<file path="src/rtl/raptor_pkg.sv">
// Shared types and helpers for the raptor front end.
//   XLEN          : architectural address/data width
//   NOP_INST      : canonical NOP (addi x0, x0, 0) carried by fault entries
//   fetch_state_t : fetch FSM state encoding
//   fetch_entry_t : one instruction-buffer entry {inst, pc, fault}
//   pc_incr       : sequential next-PC, wraps modulo 2^XLEN
//   pc_misaligned : true when an address is not word aligned
package raptor_pkg;

  localparam int          XLEN     = 32;
  localparam logic [31:0] NOP_INST = 32'h0000_0013;

  typedef enum logic [2:0] {
    IDLE,
    REQ,
    WAIT,
    DRAIN,
    HALT
  } fetch_state_t;

  typedef struct packed {
    logic [31:0]     inst;
    logic [XLEN-1:0] pc;
    logic            fault;
  } fetch_entry_t;

  function automatic logic [XLEN-1:0] pc_incr(input logic [XLEN-1:0] pc);
    return pc + XLEN'(4);
  endfunction

  function automatic logic pc_misaligned(input logic [XLEN-1:0] pc);
    return pc[1:0] != 2'b00;
  endfunction

endpackage

</file>
<file path="src/rtl/fetch_fifo.sv">
// Instruction buffer between fetch and decode.
//   clk, reset : clock, synchronous active-high reset (pointers/count only)
//   flush      : empties the buffer; a push in the same cycle lands in slot 0
//   push       : write push_data (caller guarantees space)
//   pop        : consume the head entry (ignored when empty or flushing)
//   out_valid  : buffer non-empty
//   out_data   : head entry, driven from storage registers only
//   count      : number of valid entries
module fetch_fifo
  import raptor_pkg::*;
#(
  parameter int  DEPTH   = 2,
  parameter type entry_t = fetch_entry_t
) (
  input  logic                     clk,
  input  logic                     reset,
  input  logic                     flush,
  input  logic                     push,
  input  entry_t                   push_data,
  input  logic                     pop,
  output logic                     out_valid,
  output entry_t                   out_data,
  output logic [$clog2(DEPTH):0]   count
);

  localparam int AW = $clog2(DEPTH);
  localparam int CW = AW + 1;

  entry_t          mem [DEPTH];
  logic [AW-1:0]   rptr;
  logic [AW-1:0]   wptr;
  logic            do_pop;

  assign do_pop    = pop & (count != '0) & ~flush;
  assign out_valid = (count != '0);
  assign out_data  = mem[rptr];

  always_ff @(posedge clk) begin
    if (reset) begin
      rptr  <= '0;
      wptr  <= '0;
      count <= '0;
    end else if (flush) begin
      rptr  <= '0;
      wptr  <= push ? AW'(1) : '0;
      count <= push ? CW'(1) : '0;
    end else begin
      if (push)   wptr <= wptr + AW'(1);
      if (do_pop) rptr <= rptr + AW'(1);
      count <= count + CW'(push) - CW'(do_pop);
    end
  end

  // Storage carries no reset; validity is tracked by count alone.
  always_ff @(posedge clk) begin
    if (push) mem[flush ? '0 : wptr] <= push_data;
  end

endmodule

</file>
<file path="src/rtl/fetch_unit.sv">
// Instruction fetch stage: sequences the PC register, issues one read at a
// time to instruction memory, buffers responses and hands them to decode.
//   clk, reset              : clock, synchronous active-high reset
//   pc_i / pc_next_o/pc_we_o: PC register read value, load value, load enable
//   imem_req_o/addr_o       : read request and address (address = pc_i)
//   imem_gnt_i              : request accepted this cycle
//   imem_rvalid_i/rdata_i   : read response
//   imem_err_i              : access fault, qualified by imem_rvalid_i
//   redirect_i/redirect_pc_i: branch/jump/trap redirect and its target
//   inst_valid_o/ready_i    : decode handshake
//   inst_o/inst_pc_o        : instruction word and its PC
//   inst_fault_o            : entry is a fault marker (inst_o is a NOP)
module fetch_unit
  import raptor_pkg::*;
#(
  parameter int              XLEN         = 32,
  parameter logic [XLEN-1:0] RESET_VECTOR = '0,
  parameter int              FIFO_DEPTH   = 2
) (
  input  logic            clk,
  input  logic            reset,
  input  logic [XLEN-1:0] pc_i,
  output logic [XLEN-1:0] pc_next_o,
  output logic            pc_we_o,
  output logic            imem_req_o,
  output logic [XLEN-1:0] imem_addr_o,
  input  logic            imem_gnt_i,
  input  logic            imem_rvalid_i,
  input  logic [31:0]     imem_rdata_i,
  input  logic            imem_err_i,
  input  logic            redirect_i,
  input  logic [XLEN-1:0] redirect_pc_i,
  output logic            inst_valid_o,
  input  logic            inst_ready_i,
  output logic [31:0]     inst_o,
  output logic [XLEN-1:0] inst_pc_o,
  output logic            inst_fault_o
);

  localparam int              CW      = $clog2(FIFO_DEPTH) + 1;
  localparam logic [CW-1:0]   DEPTH_C = CW'(FIFO_DEPTH);

  fetch_state_t     state;
  fetch_state_t     state_n;
  logic [XLEN-1:0]  inflight_pc_p1;
  logic             capture;

  logic             fifo_push;
  logic             fifo_flush;
  logic             fifo_pop;
  logic             fifo_valid;
  logic [CW-1:0]    fifo_count;
  fetch_entry_t     push_entry;
  fetch_entry_t     head;

  // Issue stage -> response stage: remember which PC the outstanding read is for.
  always_ff @(posedge clk) begin
    if (capture) inflight_pc_p1 <= pc_i;
  end

  always_ff @(posedge clk) begin
    if (reset) state <= IDLE;
    else       state <= state_n;
  end

  always_comb begin
    state_n    = state;
    pc_we_o    = 1'b0;
    pc_next_o  = '0;
    imem_req_o = 1'b0;
    capture    = 1'b0;
    fifo_push  = 1'b0;
    fifo_flush = 1'b0;
    push_entry = '{inst: NOP_INST, pc: inflight_pc_p1, fault: 1'b0};

    if (!reset) begin
      case (state)
        IDLE: begin
          pc_we_o   = 1'b1;
          pc_next_o = RESET_VECTOR;
          state_n   = REQ;
        end
        REQ: begin
          // Space is reserved at issue time so a response can always be pushed.
          imem_req_o = (fifo_count < DEPTH_C);
          if (imem_req_o && imem_gnt_i) begin
            pc_we_o   = 1'b1;
            pc_next_o = pc_incr(pc_i);
            capture   = 1'b1;
            state_n   = WAIT;
          end
        end
        WAIT: begin
          if (imem_rvalid_i) begin
            fifo_push = 1'b1;
            if (imem_err_i) begin
              push_entry = '{inst: NOP_INST, pc: inflight_pc_p1, fault: 1'b1};
              state_n    = HALT;
            end else begin
              push_entry = '{inst: imem_rdata_i, pc: inflight_pc_p1, fault: 1'b0};
              state_n    = REQ;
            end
          end
        end
        DRAIN: begin
          // The stale response of the pre-redirect read is dropped here.
          if (imem_rvalid_i) state_n = REQ;
        end
        HALT: ;
        default: state_n = IDLE;
      endcase

      // Redirect overrides everything except the reset-vector load.
      if (redirect_i && state != IDLE) begin
        imem_req_o = 1'b0;
        capture    = 1'b0;
        pc_we_o    = 1'b1;
        pc_next_o  = redirect_pc_i;
        fifo_flush = 1'b1;
        fifo_push  = 1'b0;
        if (pc_misaligned(redirect_pc_i)) begin
          fifo_push  = 1'b1;
          push_entry = '{inst: NOP_INST, pc: redirect_pc_i, fault: 1'b1};
          state_n    = HALT;
        end else if ((state == WAIT || state == DRAIN) && !imem_rvalid_i) begin
          // A read is still in flight; its response must not be delivered.
          state_n = DRAIN;
        end else begin
          state_n = REQ;
        end
      end
    end
  end

  assign fifo_pop = inst_valid_o & inst_ready_i;

  fetch_fifo #(
    .DEPTH   (FIFO_DEPTH),
    .entry_t (fetch_entry_t)
  ) u_fifo (
    .clk       (clk),
    .reset     (reset),
    .flush     (fifo_flush),
    .push      (fifo_push),
    .push_data (push_entry),
    .pop       (fifo_pop),
    .out_valid (fifo_valid),
    .out_data  (head),
    .count     (fifo_count)
  );

  // Buffer output stage -> decode; everything reads zero while in reset.
  assign imem_addr_o  = reset ? '0 : pc_i;
  assign inst_valid_o = ~reset & fifo_valid;
  assign inst_o       = reset ? '0 : head.inst;
  assign inst_pc_o    = reset ? '0 : head.pc;
  assign inst_fault_o = ~reset & head.fault;

endmodule

</file>
<file path="config.mk">
export PLATFORM = ihp-sg13g2
export DESIGN_NAME = fetch_unit
export DESIGN_NICKNAME = d
export VERILOG_FILES = /design/src/rtl/raptor_pkg.sv /design/src/rtl/fetch_fifo.sv /design/src/rtl/fetch_unit.sv
export SDC_FILE = /design/constraint.sdc
export NUM_CORES = 1
export LEC_CHECK = 0
export BUFFER_PORTS_ARGS = -buffer_cell sg13g2_buf_4
export CAP_MARGIN = 20
export CORE_MARGIN = 22
export CORE_UTILIZATION = 60
export DETAILED_ROUTE_END_ITERATION = 12
export HOLD_SLACK_MARGIN = 0.06
export MAX_ROUTING_LAYER = Metal4
export PLACE_DENSITY = 0.88
export SETUP_SLACK_MARGIN = 0.3
export SLEW_MARGIN = 25
export SYNTH_ARGS = -nofsm -noshare
export SYNTH_HDL_FRONTEND = slang
export SYNTH_HIERARCHICAL = 1
export SYNTH_SLANG_ARGS = --single-unit
</file>
<file path="constraint.sdc">
create_clock -name clk -period 3.25 [get_ports clk]
set_clock_uncertainty 0.1 [all_clocks]
set_input_delay 0.65 -clock clk [delete_from_list [all_inputs] [get_ports clk]]
set_output_delay 0.65 -clock clk [all_outputs]
set_load 0.03 [all_outputs]
</file>
# Word-level counts from Yosys, hierarchy flattened

Memories as Yosys holds them, arrays and structs flattened. A register that Yosys moved wholly into a read port is not among the register bits.
Cells that the tools add are included.
W data, S select, Z words.

Flip-flop bits (word level): 39
Memory bits (writable): 130
Input bits: 103
Output and inout bits: 132
Logic and storage cells: 86
Memories kept: 1

Memory list:

| memory     | words | bits a word | read ports | clocked after memory_dff | wr ports | RTL line         | source |
|---|---|---|---|---|---|---|---|
| u_fifo.mem | 2     | 65          | 1          | 1                        | 1        | fetch_fifo.sv:29 | `entry_t mem [DEPTH];` |

Add/sub/neg operators: 5
Magnitude comparators: 1
Eq/ne operators: 8
Multiplexer cells: 47
Bitwise operators: 7
Reductions and logical operators: 12

Operator list:

| operator                | number |
|---|---|
| $mux W65                | 6 |
| $mux W32                | 7 |
| $add A32 B3 Y32 const B | 1 |
| $mux W1                 | 24 |
| $mux W3                 | 6 |
| $pmux W3 S5             | 1 |
| $ne A3 B3 Y1 const B    | 3 |
| $eq A3 B2 Y1 const B    | 2 |
| $reduce_bool A2 Y1      | 3 |
| $and A1 B1 Y1           | 5 |
| $mux W2                 | 2 |
| $reduce_and A4 Y1       | 1 |
| $eq A3 B1 Y1 const B    | 1 |
| $eq A3 B3 Y1 const B    | 1 |
| $logic_and A1 B1 Y1     | 3 |
| $logic_not A3 Y1        | 1 |
| $reduce_bool A3 Y1      | 1 |
| $add A1 B1 Y1 const B   | 2 |
| $add A2 B1 Y2           | 1 |
| $lt A2 B2 Y1 const B    | 1 |
| $ne A2 B2 Y1 const B    | 1 |
| $not A1 Y1              | 2 |
| $pmux W1 S2             | 1 |
| $reduce_or A2 Y1        | 1 |
| 3 further kinds         | 3 |

# Depth between registers and ports, before layout

Gate-level depths: netlist of run 1.

Word-level depth: 8
Gate-level depth with buffers: 13

# Modules after synthesis

The synthesis of run 1 kept the hierarchy.

By module, submodules not included:

| module     | times used | cells each | area an instance (um^2) | seq. area each (um^2) |
|---|---|---|---|---|
| fetch_fifo | 1          | 377        | 10,935.4                | 6,613.5 |
| fetch_unit | 1          | 465        | 6,266.4                 | 1,714.6 |

# Least setup slack after synthesis of run 1

No wires, ideal clock.

Path kind: input to output
Start point: input port pc_i[17]
End point: output port pc_next_o[25]
Data arrival time: 1.730 ns
Data required time: 2.500 ns
Slack: 0.770 ns
Stages on the path: 6
Path buffers: 1
Cells stage by stage: buf_8 nand4_1 nor4_2 nand4_1 xor2_1 o21ai_1

Cells in the longest elaborated chain, start to end: 5

RTL lines:

| element         | RTL line          | source |
|---|---|---|
| start, declared | fetch_unit.sv:22  | `input logic [XLEN-1:0] pc_i,` |
| $add A32 B3 Y32 | raptor_pkg.sv:28  | `return pc + XLEN'(4);` |
| $mux W32        | fetch_unit.sv:86  | `if (imem_req_o && imem_gnt_i) begin` |
| $mux W32        | fetch_unit.sv:77  | `case (state)` |
| $mux W32        | fetch_unit.sv:114 | `if (redirect_i && state != IDLE) begin` |
| $mux W32        | fetch_unit.sv:76  | `if (!reset) begin` |
| end, declared   | fetch_unit.sv:23  | `output logic [XLEN-1:0] pc_next_o,` |

No other way between the ends.

# Final worst setup path of run 1

Start point: input port pc_i[4]
End point: output port pc_next_o[28]

The elaborated chain is that of the path after synthesis.

==> metrics list, run 1 <==
- The flow ran to the end, but the final reports show violations.
- The final reports fail on max-fanout violations.
* Number of library cell types mapped by synthesis: 35
* Post-CTS setup-driven buffer insertion count: 0
- Tapcells: 0
- Synthesis produced a netlist whose cell count is 842.
- STA classifies the critical path startpoint as an input pin.
- Summed over all instances, the cell type with the most area after synthesis is sg13g2_dfrbpq_1.
- Primary FF master, synth: sg13g2_dfrbpq_1
- The max-fanout violation count came to 1.
* RSZ-0062 raised after global routing: no
- STA puts the critical path data arrival time at 2.05 ns.
* Cell Pwr Density: 303 nW/um2
- The worst register-to-register path ends at u_fifo/mem[0][11]$_DFFE_PP_.
* Post-DP HPWL: 29.3 mm
- Measured along the y axis, the die boundary spans 213 um.
* Worst min-delay path class: reg2reg
- The multi-input combinational cells in the finished layout cover a total of 7780 um2.
- Tracing the worst setup path back leads to its startpoint at pc_i[4].
- Final net count: 1410
- In the post-route analysis, the smallest setup slack over all paths is 0.445 ns.
* Number of port buffers: 234
- The worst-case IR drop observed on VDD is 5650 uV.
* Clock buffer depth: 3
* Final routed DRC violation total: 0
- Adding up every negative setup slack in the final design gives 0 ns.
- Counting cells, the worst reg-to-reg path comes to 9.
- Core utilization of the finished layout: 0.819
- Total number of placement rows: 44
* I/O Pins: 235
- Core area: 28100 um2
- CTS hold repair buffers: 0
* Max-slew violations: 0
- In this run the most used layer during global routing was Metal2.
- In the final layout, the share of cells above drive strength 1 is 0.229.
- Of all nets on the critical path, the largest fanout is 7.
- Capturing element of the worst setup path: pc_next_o[28]
* Remaining global-route overflow: 0
- Share of synthesized area occupied by flip-flops and latches: 0.484
- Number of DRC violations after detailed-routing iteration 0: 293
- Post-Place Setup Slack: 0.469 ns
* Data required time at the worst endpoint: 2.50 ns
- The later pin in the worst-skew pair is clocked with a latency of 0.37 ns.
* Number of inserted diodes: 0
- The final-report hold violation count was 0.
* Highest attainable clock frequency: 0.357 GHz
- Router iterations before antenna repair: 4
* Endpoints failing setup: 0
- Width of the die: 213 um
* Final Routed Wirelength: 36.4 mm
- Top area cells in the synthesized netlist: sg13g2_dfrbpq_1 48%, sg13g2_mux2_1 26%, sg13g2_nor2b_1 5.1%
* Overall fraction of global-route tracks in use: 0.149
- Counting instances in the post-synthesis netlist gives the leading cell types as 244 x sg13g2_mux2_1, 170 x sg13g2_dfrbpq_1, 96 x sg13g2_nor2b_1.
- The filler cells instantiated in the layout total 998.
- The worst register-to-register path has a setup slack of 1.09 ns.
- The count of nets left with antenna violations once routing finished came out at 0.
- Area delta synth->final: 33.8%
- For this run, global-route usage on Metal4 was measured as 0.000885.
- Startpoint of the most critical register-to-register path: state[2]$_SDFFE_PP0P_
- After detailed routing, the average wire length per cell comes to 27.7 um.
- Placer congestion estimate: 0.749
- Clock-pin slew was measured on the worst setup and hold paths at 0.03 ns.
- During synthesis, Yosys emitted a total of 4 warnings.
- The most common cell in the synthesized netlist is sg13g2_mux2_1.
* TritonCTS clock tree: built
- The die covers 45500 um2.
- The sequential cells in the finished layout cover a total of 8330 um2.
- For this run, global-route usage on Metal3 was measured as 0.162.
- Flip-flop and latch count after synthesis: 170
* Measured slew at the worst slew-check pin: 0.521 ns
- First-pass GRT wire length: 56.0 mm
- Mapped Avg Cell Area: 20.4 um2
* Antenna violations before repair: 0
- The via count of the first global-routing pass came to 7853.
* Largest net degree at the start of global routing: 17
* Detail-routed via count per cell: 5.47
- CTS built an H-tree with a depth of 5.
- Max-cap violations in this run came to 0.
- Post-route clock period utilization: 0.863
* Post-synthesis instance area: 17200 um2
- Leakage power total: 529 nW
- The worst path needs 2.80 ns of the cycle, external delays included.
- Worst hold slack after final layout: 0.189 ns
- Share of Yosys cell area claimed by the top area cell type: 0.484
* CP Capture Type: output pin
- In this run the tightest slew margin relative to its limit is 0.792.
- Critical path class: in2out
* Metal2 track utilization from global routing: 0.281
* Clock buffers created by TritonCTS: 49
- Cell at the root of the clock tree: sg13g2_buf_8
- Initial standard-cell utilization of the core: 0.612
- Number of clock sinks: 170
* Count of instances resized after the clock tree is built: 0
* Power, Total: 0.00698 W
- The detailed router placed 7194 vias in this run.
## cells in the final DEF, fill, tap and decap left out, types with 5 or more instances in the layout
cell and count:
sg13g2_o21ai_1 28, sg13g2_nor2_1 14, sg13g2_mux2_1 244, sg13g2_dfrbpq_1 170, sg13g2_a21o_1 5, sg13g2_xor2_1 22
sg13g2_nor3_1 7, sg13g2_and2_1 31, sg13g2_mux2_2 7, sg13g2_buf_16 16, sg13g2_tiehi 170, sg13g2_nand4_1 8
sg13g2_or2_1 5, sg13g2_buf_8 34, sg13g2_buf_1 76, sg13g2_a21oi_1 12, sg13g2_xnor2_1 6, sg13g2_inv_1 34
sg13g2_a22oi_1 13, sg13g2_nand2_1 33, sg13g2_nand3_1 19, sg13g2_nor2b_1 96, sg13g2_buf_4 234, sg13g2_nand2b_1 8
## report_power, final
part | switching (W) | internal [W] | total, W
clock | 0.000683 | 0.00147 | 0.00215
sequential | 0.000158 | 0.00346 | 0.00362
combinational | 0.000509 | 0.000698 | 0.00121
total | 0.00135 | 0.00563 | 0.00698
## critical path: stages
cell	delay, ns
sg13g2_buf_4	0.08
sg13g2_nand4_1	0.35
sg13g2_nor3_2	0.32
sg13g2_nand4_1	0.20
sg13g2_xor2_1	0.13
sg13g2_o21ai_1	0.15
sg13g2_buf_4	0.16
## flip-flops by register name, summed over array words and instances, names as in the netlist, named ones only
| signal | flops |
|---|---|
| inflight_pc_p1 | 32 |
| state | 3 |
| u_fifo/mem | 130 |
| u_fifo/count | 2 |
| u_fifo/wptr | 1 |
| u_fifo/rptr | 1 |
## worst min path at each step
stage                     cells past startpoint                          from  slack [ns]                            to
after floorplan                               2  inflight_pc_p1[10]$_DFFE_PP_        0.16  inflight_pc_p1[10]$_DFFE_PP_
after global placement                        2   inflight_pc_p1[7]$_DFFE_PP_        0.17   inflight_pc_p1[7]$_DFFE_PP_
after detailed placement                      2   inflight_pc_p1[6]$_DFFE_PP_        0.18   inflight_pc_p1[6]$_DFFE_PP_
after CTS                                     2   inflight_pc_p1[6]$_DFFE_PP_        0.19   inflight_pc_p1[6]$_DFFE_PP_
after global routing                          2  inflight_pc_p1[10]$_DFFE_PP_        0.21  inflight_pc_p1[10]$_DFFE_PP_
final                                         2  inflight_pc_p1[10]$_DFFE_PP_        0.19  inflight_pc_p1[10]$_DFFE_PP_
## layout make-up
type | instances | share of cell area
clock buffer | 49 | 0.0653
clock inverter | 10 | 0.00236
inverter | 24 | 0.00567
multi-input combinational | 579 | 0.338
sequential | 170 | 0.362
tie | 170 | 0.0536
timing repair buffer | 313 | 0.173
## metrics by stage
stage	area (um2)	std cells
floorplan	18400	1010
global placement	21500	1256
detailed placement	21500	1256
CTS	23000	1315
global route	23000	1315
finish	23000	1315
## per-layer routing
layer,routed length (um),up-vias
Metal4,903,0
Metal5,0,-
Metal3,15000,119
Metal2,20500,3263
Metal1,-,3812
## logic make-up (layout without fill, tap and decap cells)
| kind of cell | after synthesis | after routing | share of synthesized area |
|---|---|---|---|
| buffers and inverters | 91 | 396 | 0.0627 |
| flip-flops | 170 | 170 | 0.484 |
| other | 2 | 170 | 0.000844 |
| XOR/XNOR | 28 | 28 | 0.0236 |
| AND/OR/NAND/NOR | 239 | 239 | 0.128 |
| AO/OA/AOI/OAI | 61 | 61 | 0.0355 |
| multiplexers | 251 | 251 | 0.265 |
No activity file was read; power rests on OpenSTA's default activity.
==> run 2: changes to the inputs <==
--- a/config.mk
+++ b/config.mk
@@ -5,14 +5,15 @@
 export SDC_FILE = /design/constraint.sdc
 export NUM_CORES = 1
 export LEC_CHECK = 0
-export BUFFER_PORTS_ARGS = -buffer_cell sg13g2_buf_4
+export ABC_AREA = 1
 export CAP_MARGIN = 20
 export CORE_MARGIN = 22
 export CORE_UTILIZATION = 60
 export DETAILED_ROUTE_END_ITERATION = 12
+export DONT_BUFFER_PORTS = 1
 export HOLD_SLACK_MARGIN = 0.06
 export MAX_ROUTING_LAYER = Metal4
-export PLACE_DENSITY = 0.88
+export PLACE_DENSITY = 0.79
 export SETUP_SLACK_MARGIN = 0.3
 export SLEW_MARGIN = 25
 export SYNTH_ARGS = -nofsm -noshare
==> metrics list, run 2 <==
- Placer congestion estimate: 0.730
- Standard cell with the maximum stage delay on the critical path: sg13g2_nand4_1
- After layout, the minimum clock period comes to 3.57 ns.
- Worst relative slew slack: 0.790
- The worst hold path passes through 2 cells.
* Switching pwr: 0.00195 W
- In the finished design, the share of the clock period the worst path needs comes to 1.10.
- H-tree Lvls: 5
* Number of DRC violations after detailed-routing iteration 0: 415
- The finished cells cover 20900 um2.
* Logic depth of the worst setup path including buffers: 17
* Warning count from the yosys run: 4
- The final-report hold violation count was 0.
- Final Routed Wirelength: 36.8 mm
- The share of total power dissipated in combinational logic is 0.206.
* Max reg flops: 130
- Cell internal power was estimated by the tool at 0.00602 W.
- Remaining antenna violation count: 0
* Final net count: 1584
- For this configuration, the core starts out at a cell density of 0.610.
* Leading registers by flop count: u_fifo/mem x130, inflight_pc_p1 x32, state x3
* Cell class contributing the biggest share of worst-path delay: simple AND/OR/NAND/NOR gates
* Leakage power total: 651 nW
* Cell Pwr Density: 381 nW/um2
- Share of synthesized area occupied by flip-flops and latches: 0.465
* Router iterations before antenna repair: 4
- Setup violations remaining at the end of the flow were counted as 15.
* Worst hold slack after final layout: 0.188 ns
- Top area cells in the synthesized netlist: sg13g2_dfrbpq_1 47%, sg13g2_o21ai_1 6.8%, sg13g2_mux2_1 6.6%
* Ratio of cells with drive above 1 in the final layout: 0.138
- First-pass GRT wire length: 56.6 mm
* Clock buffer depth: 3
- By startpoint and endpoint, the worst setup path is classified as in2out.
* Max-cap viol count: 0
* Per-cell routed wire length: 24.7 um
* Failing checks: max-fanout violations, negative setup slack
- The max-fanout violation count came to 1.
- Via count of the first global-routing pass: 8475
* Number of clock sinks: 170
- Most used cells in the layout excluding fill and tap cells: 170 x sg13g2_dfrbpq_1, 170 x sg13g2_tiehi, 160 x sg13g2_inv_1
- Largest stage delay on the critical path: 0.20 ns
* Number of port buffers: 0
- The initial antenna violation count is 0.
- VDD IR max: 5430 uV
- The share of synthesized area in the top cell type comes to 0.465.
* Instance area after placement: 19000 um2
- After global routing the overflow that remains totals 0.
* Total number of placement rows: 45
- From synthesis to final layout, the design area changed by 16.9%.
- Data required time at the worst endpoint: 2.50 ns
- Switching Share: 0.244
- CP Capture Type: output pin
* Number of inserted diodes: 0
- Die ar.: 47000 um2
* Tapcells: 0
- In this design, the critical path's most frequently occurring cell is sg13g2_nor3_2.
- Measured slew at the worst slew-check pin: 0.526 ns
* Core area: 29300 um2
* Detail-routed via count per cell: 5.53
- Final critical-path setup slack: -0.318 ns
* Largest fanout on the critical path: 3
* Largest net degree at the start of global routing: 107
- Post-synthesis instance area: 17900 um2
* Post-DP HPWL: 28.3 mm
- Primary FF master, synth: sg13g2_dfrbpq_1
- The number of max-slew violations in the final report was 0.
* List of most frequent post-synthesis cells: 170 x sg13g2_dfrbpq_1, 157 x sg13g2_inv_1, 149 x sg13g2_nand2_1
- Highest attainable clock frequency: 0.280 GHz
* TritonCTS clock tree: built
- Clock tree synthesis inserted a total of 49 buffers.
* Worst R2R Path Depth: 14
- Setup total negative slack on the finished layout was measured at -3.49 ns.
- Core utilization of the finished layout: 0.714
- Cell with the most instances after synthesis: sg13g2_dfrbpq_1
- The tightest min-delay check is of the reg2reg type.
- Largest area contributor in the netlist: sg13g2_dfrbpq_1
- Overall fraction of global-route tracks in use: 0.143
- Most flops, register: u_fifo/mem
* RSZ-0062 raised after global routing: yes
* Clock share of power: 0.269
* Clk slew on worst S/H paths: 0.02 ns
- Number of vias in the routed layout: 8240
* Sum of buffers and inverters on the critical path: 2
* Final routed DRC violation total: 0
- Flip-flop and latch count after synthesis: 170
- Status: complete, but fails checks
* Cell at the root of the clock tree: sg13g2_buf_8
- Of the total power, registers draw 0.524.
- Mapped Avg Cell Area: 15.2 um2
* Number of library cell types mapped by synthesis: 28
* CP cell instances: nand2_2 -> nor3_2 -> nand4_1 -> nor3_2 -> nand4_1 -> buf_2 -> nor3_2 -> nand4_1 -> nor3_2 -> nand3_1 -> nor3_2 -> nand3_1 -> nor3_2 -> nand3_1 -> nand2_1 -> nand3_1 -> buf_4
- Source-to-sink clock delay at the later pin of the worst-skew pair: 0.37 ns
* Width of the die: 217 um
- Measured along the y axis, the die boundary spans 217 um.
* Critical path startpoint category: input pin
- During I/O placement, the number of pins put on the boundary was 235.
* Number of instances in the synthesized netlist: 1178
* Critical Path AT: 2.82 ns
==> run 2: cell types whose count changed after synthesis, moves of 54 or more <==
cell | previous run | this run
sg13g2_a21oi_1 | 12 | 66
sg13g2_nand2_1 | 33 | 149
sg13g2_o21ai_1 | 28 | 134
sg13g2_nor2_1 | 14 | 106
sg13g2_inv_1 | 24 | 157
sg13g2_mux2_1 | 244 | 65
==> run 2: path summary, 6_finish.rpt <==
| check | slack (ns) | startpoint | endpoint |
|---|---|---|---|
| max | -0.32 | pc_i[3] | pc_next_o[31] |
| min | 0.19 | u_fifo/mem[0][62]$_DFFE_PP_ | u_fifo/mem[0][62]$_DFFE_PP_ |
| max reg2reg | 0.87 | state[0]$_SDFFE_PP0P_ | u_fifo/mem[1][11]$_DFFE_PP_ |
| min reg2reg | 0.19 | u_fifo/mem[0][62]$_DFFE_PP_ | u_fifo/mem[0][62]$_DFFE_PP_ |
==> run 2: repair_timing <==
item | in CTS | in global routing
hold buffers | 0 | 0
gates cloned | 0 | 0
pin swaps | 6 | 6
setup buffers | 28 | 7
endpoints found under the hold margin | 0 | 0
setup endpoints to repair | 11 | 25
resized for setup | 15 | 14
==> run 2: metrics by stage <==
step	power (W)	setup WS (ns)	instances
final	0.00797	-0.318	1489
after global routing	0.00833	-0.542	1489
after CTS	0.00799	-0.159	1482
after detailed placement	0.00582	-0.184	1395
after global placement	0.00575	-0.139	1395
after floorplan	0.00551	-0.0846	1346
==> run 2: cells by family (layout without fill, tap and decap cells) <==
| logic type | Yosys count | in the layout | share of synthesized area |
|---|---|---|---|
| AND/OR/NAND/NOR | 462 | 462 | 0.216 |
| multiplexers | 65 | 65 | 0.0659 |
| AO/OA/AOI/OAI | 243 | 243 | 0.136 |
| other | 2 | 170 | 0.000811 |
| buffers and inverters | 236 | 379 | 0.116 |
| flip-flops | 170 | 170 | 0.465 |
==> run 2: cell type report <==
type	instances	area, um2
fill	1399	8390
clock buffer	49	1500
inverter	164	929
timing repair buffer	156	1330
sequential	170	8330
clock inverter	10	54.4
tie	170	1230
multi-input combinational	770	7540
==> run 2: metal layers <==
metal	vias to the layer above	GRT usage	routed length, um
Metal5	-	-	0
Metal4	0	0.00262	1660
Metal3	227	0.153	15300
Metal2	3700	0.269	19900
Metal1	4313	-	-
==> run 2: worst min-delay path, cell delays in order, from the launching register on <==
cell and delay [ns]:
sg13g2_dfrbpq_1 0.17, sg13g2_nand2_1 0.04, sg13g2_o21ai_1 0.04
==> run 2: power groups by stage <==
| stage | clock network (W) | logic, W | registers (W) |
|---|---|---|---|
| 3_3_place_gp | 0 | 0.00158 | 0.00417 |
| 4_1_cts | 0.00217 | 0.00165 | 0.00418 |
| 5_1_grt | 0.00226 | 0.00184 | 0.00423 |
| 6_report | 0.00215 | 0.00164 | 0.00418 |
| 3_5_place_dp | 0 | 0.00163 | 0.00420 |
| 2_1_floorplan | 0 | 0.00140 | 0.00411 |
==> run 3: changes to the inputs <==
--- a/config.mk
+++ b/config.mk
@@ -18,5 +18,4 @@
 export SLEW_MARGIN = 25
 export SYNTH_ARGS = -nofsm -noshare
 export SYNTH_HDL_FRONTEND = slang
-export SYNTH_HIERARCHICAL = 1
 export SYNTH_SLANG_ARGS = --single-unit
==> metrics list, run 3 <==
- The run finished, with violations left.
- The checks that failed: max-fanout violations, negative setup slack.
- Cell with the most instances after synthesis: sg13g2_a21oi_1
* Placer congestion estimate: 0.820
- Buffers inserted to repair hold after CTS numbered 0.
- Clock buffers created by TritonCTS: 49
* Startpoint of the most critical register-to-register path: state[0]$_SDFFE_PP0P_
* Comb power frac: 0.220
* Standard cell with the maximum stage delay on the critical path: sg13g2_o21ai_1
* Source-to-sink clock delay at the later pin of the worst-skew pair: 0.37 ns
* Power, Total: 0.00822 W
- RSZ-0062 raised after global routing: yes
- Most used cells in the layout excluding fill and tap cells: 237 x sg13g2_a21oi_1, 175 x sg13g2_inv_1, 170 x sg13g2_dfrbpq_1, 170 x sg13g2_tiehi, 153 x sg13g2_buf_1
- Remaining global-route overflow: 0
* Total routed wire length on the Metal2 layer: 18.1 mm
- Post-synthesis instance area: 16300 um2
- Final Non-Filler Cells: 1449
- Worst reg2reg setup slack: 0.88 ns
- The share of synthesized area in the top cell type comes to 0.512.
- The number of placed instances, taps included, is 1351.
- The initial utilization of the core area, before any placement, comes to 0.609.
- Via count of the first global-routing pass: 8228
- Number of port buffers: 0
- Number of DRC violations after detailed-routing iteration 0: 449
- Leakage power total: 547 nW
* Top area cells in the synthesized netlist: sg13g2_dfrbpq_1 51%, sg13g2_a21oi_1 13%, sg13g2_o21ai_1 8.4%
* Endpoints failing setup: 2
* Logic depth of the worst setup path including buffers: 25
- The worst path in the final design needs a cycle of 3.45 ns, including I/O delays and setup.
- Final net count: 1544
* Count of fill cells added during filler insertion: 1169
* Final critical-path setup slack: -0.201 ns
* Worst min-delay path class: reg2reg
- In this run the cell area measured after placement is 18100 um2.
- In the routed design, unresolved DRC markers number 0.
- Switching Share: 0.260
- In the routed layout, each cell is associated on average with a via count of 5.80.
- CTS saw 170 sinks.
* Remaining antenna violation count: 0
- The largest registers in the layout are u_fifo.mem x130, inflight_pc_p1 x32, state x3.
* Number of vias in the routed layout: 8402
- Cell Pwr Density: 410 nW/um2
* First-pass GRT wire length: 56.0 mm
- The number of different library cells used by synthesis comes to 23.
- Most flops, register: u_fifo.mem
* Post-Place Setup Slack: 0.0138 ns
* Share of synthesized area occupied by flip-flops and latches: 0.512
- The library cell used most frequently in the layout, excluding fill and tap cells, is sg13g2_a21oi_1.
- The startpoint identified for the worst hold timing path is u_fifo.mem[1][29]$_DFFE_PP_.
- Mapped Avg Cell Area: 14.5 um2
- Number of instances in the synthesized netlist: 1121
- Clock share of power: 0.261
- The floorplan has 43 rows.
* Data required time at the worst endpoint: 2.50 ns
* List of most frequent post-synthesis cells: 240 x sg13g2_a21oi_1, 170 x sg13g2_dfrbpq_1, 170 x sg13g2_inv_1
* Critical path startpoint category: input pin
* Synthesized-area fraction occupied by ao, oa, aoi and oai cells: 0.237
- Largest fanout on the critical path: 4
- The worst pin sits at a relative slew slack of 0.803.
* Antenna violations before repair: 0
* Combinational family with the most area after synthesis: compound AO/OA/AOI/OAI gates
- I/O Pins: 235
* CP Capture Type: output pin
* VDD IR max: 6110 uV
* Cell at the root of the clock tree: sg13g2_buf_8
- The finished cells cover 20000 um2.
- Of the total power, registers draw 0.519.
- Measured along the y axis, the die boundary spans 209 um.
- Highest attainable clock frequency: 0.290 GHz
- Ratio of cells with drive above 1 in the final layout: 0.0704
- Entering global routing, the biggest net connects 41 pins.
- Final Hold Violating Endpoints: 0
- The floorplan step defined a die boundary enclosing 43500 um2.
- The worst register-to-register path ends at u_fifo.mem[1][16]$_DFFE_PP_.
- H-tree Lvls: 5
- Critical Path AT: 2.70 ns
- The worst register-to-register path has a depth of 13.
* Core area: 26700 um2
- The internal portion of the total power is 0.00608 W.
- The cell family contributing the most delay on the critical path is buffers and inverters.
- After detailed routing, the average wire length per cell comes to 25.9 um.
- Counting along the longest clock path gives a buffer depth of 3.
- At the pin with the least slew margin, the transition time is 0.494 ns.
- The synthesized design spends more area on one cell type than any other, namely sg13g2_dfrbpq_1.
- The largest single stage delay on the critical path is 0.20 ns.
- TritonCTS built the clock tree.
* Warning count from the yosys run: 1
- For this block, the routed nets add up to 37.5 mm of wire.
* Post-DP HPWL: 29.3 mm
- For hold timing, the worst endpoint is u_fifo.mem[1][29]$_DFFE_PP_.
- Fraction of synthesized cell area in xor and xnor cells: 0.00625
- Post-route clock period utilization: 1.06
* Max-slew violations: 0
- The area growth from synthesis to layout is 23.3%.
- Number of instances on the worst hold path: 2
- Flip-flop and latch count after synthesis: 170
- Measured against the total synthesized area, the mux share comes to 0.0268.
- Number of max-fanout violations in the final report: 1
- The first detailed-routing pass ran for 5 iterations.
- Sum of buffers and inverters on the critical path: 20
- Overall fraction of global-route tracks in use: 0.157
- The critical path is of the in2out type.
- Max-cap viol count: 0
* Width of the die: 209 um
- The register with the most flip-flops in the layout has 130 of them.
- The number of antenna diodes in the final layout is 0.
- Clk slew on worst S/H paths: 0.02 ns
- Dominant cell type by count on the critical path: sg13g2_buf_1
* Share of synthesized cell area in and, or, nand and nor gates: 0.125
* Primary FF master, synth: sg13g2_dfrbpq_1
- Detailed-routed wire length on Metal4: 1.71 mm
- Summed over all nets, wire length on Metal3 after detailed routing comes to 17.7 mm.
* Switching pwr: 0.00214 W
* Tapcells: 0
-- run 3: stage by stage --
| step | utilization | TNS (ns) | hold slack, ns |
|---|---|---|---|
| after CTS | 0.747 | 0 | 0.188 |
| after detailed placement | 0.679 | 0 | 0.181 |
| after floorplan | - | 0 | 0.167 |
| after global routing | 0.751 | -1.79 | 0.201 |
| final | 0.751 | -0.236 | 0.185 |
| after global placement | 0.679 | 0 | 0.177 |
-- run 3: kinds of logic (layout without fill, tap and decap cells) --
family          count (synthesis)  count (layout)
compound gates                416             416
simple gates                  253             253
buf+inv                       250             409
flops                         170             170
mux                            24              24
xor+xnor                        7               7
other cells                     1             170
-- run 3: worst register-to-register path: stages, from the launching register on --
cell and delay (ns):
sg13g2_dfrbpq_1 0.20, sg13g2_inv_1 0.07, sg13g2_nand3b_1 0.06, sg13g2_nand2_1 0.18, sg13g2_nor2_1 0.27, sg13g2_inv_1 0.20, sg13g2_buf_1 0.20, sg13g2_nor2_1 0.26
sg13g2_buf_1 0.21, sg13g2_buf_1 0.16, sg13g2_nor2_1 0.05, sg13g2_a21oi_1 0.14, sg13g2_nor2_1 0.07, sg13g2_a21oi_1 0.06
-- run 3: worst max path at each step --
stage             from             to  slack [ns]
2_1_floorplan  pc_i[4]  pc_next_o[28]        0.04
3_3_place_gp   pc_i[4]  pc_next_o[29]        0.07
3_5_place_dp   pc_i[4]  pc_next_o[29]        0.01
4_1_cts        pc_i[3]   pc_next_o[8]        0.09
5_1_grt        pc_i[3]   pc_next_o[8]       -0.32
6_report       pc_i[3]   pc_next_o[8]       -0.20
-- run 3: cell type report --
cell class              count  area [um2]  area share
repair buffers            180        1500      0.0747
inverters                 170         942      0.0470
multi-input cells         700        6480       0.323
flip-flops and latches    170        8330       0.416
clock inverters            10        54.4     0.00272
tie cells                 170        1230      0.0616
clock buffers              49        1500      0.0751
-- run 3: per-layer routing --
layer / up-vias / part of all wire / global-route usage
Metal1: 4307 / - / -
Metal5: - / 0 / -
Metal3: 269 / 0.47 / 0.188
Metal4: 0 / 0.046 / 0.00537
Metal2: 3826 / 0.48 / 0.270
-- run 3: power by group through the flow --
stage               Sequential, W  Clock, W  Combinational (W)
floorplan                 0.00421         0            0.00135
global placement          0.00427         0            0.00173
detailed placement        0.00429         0            0.00178
CTS                       0.00427   0.00216            0.00180
global route              0.00432   0.00226            0.00201
finish                    0.00427   0.00214            0.00181
-- run 3: what timing repair did --
action                                  4_1_cts  5_1_grt
pin swaps                                     6       11
endpoints found under the setup margin        9       15
setup buffers                                32        7
hold endpoints to repair                      0        0
gates resized for setup                       6       19
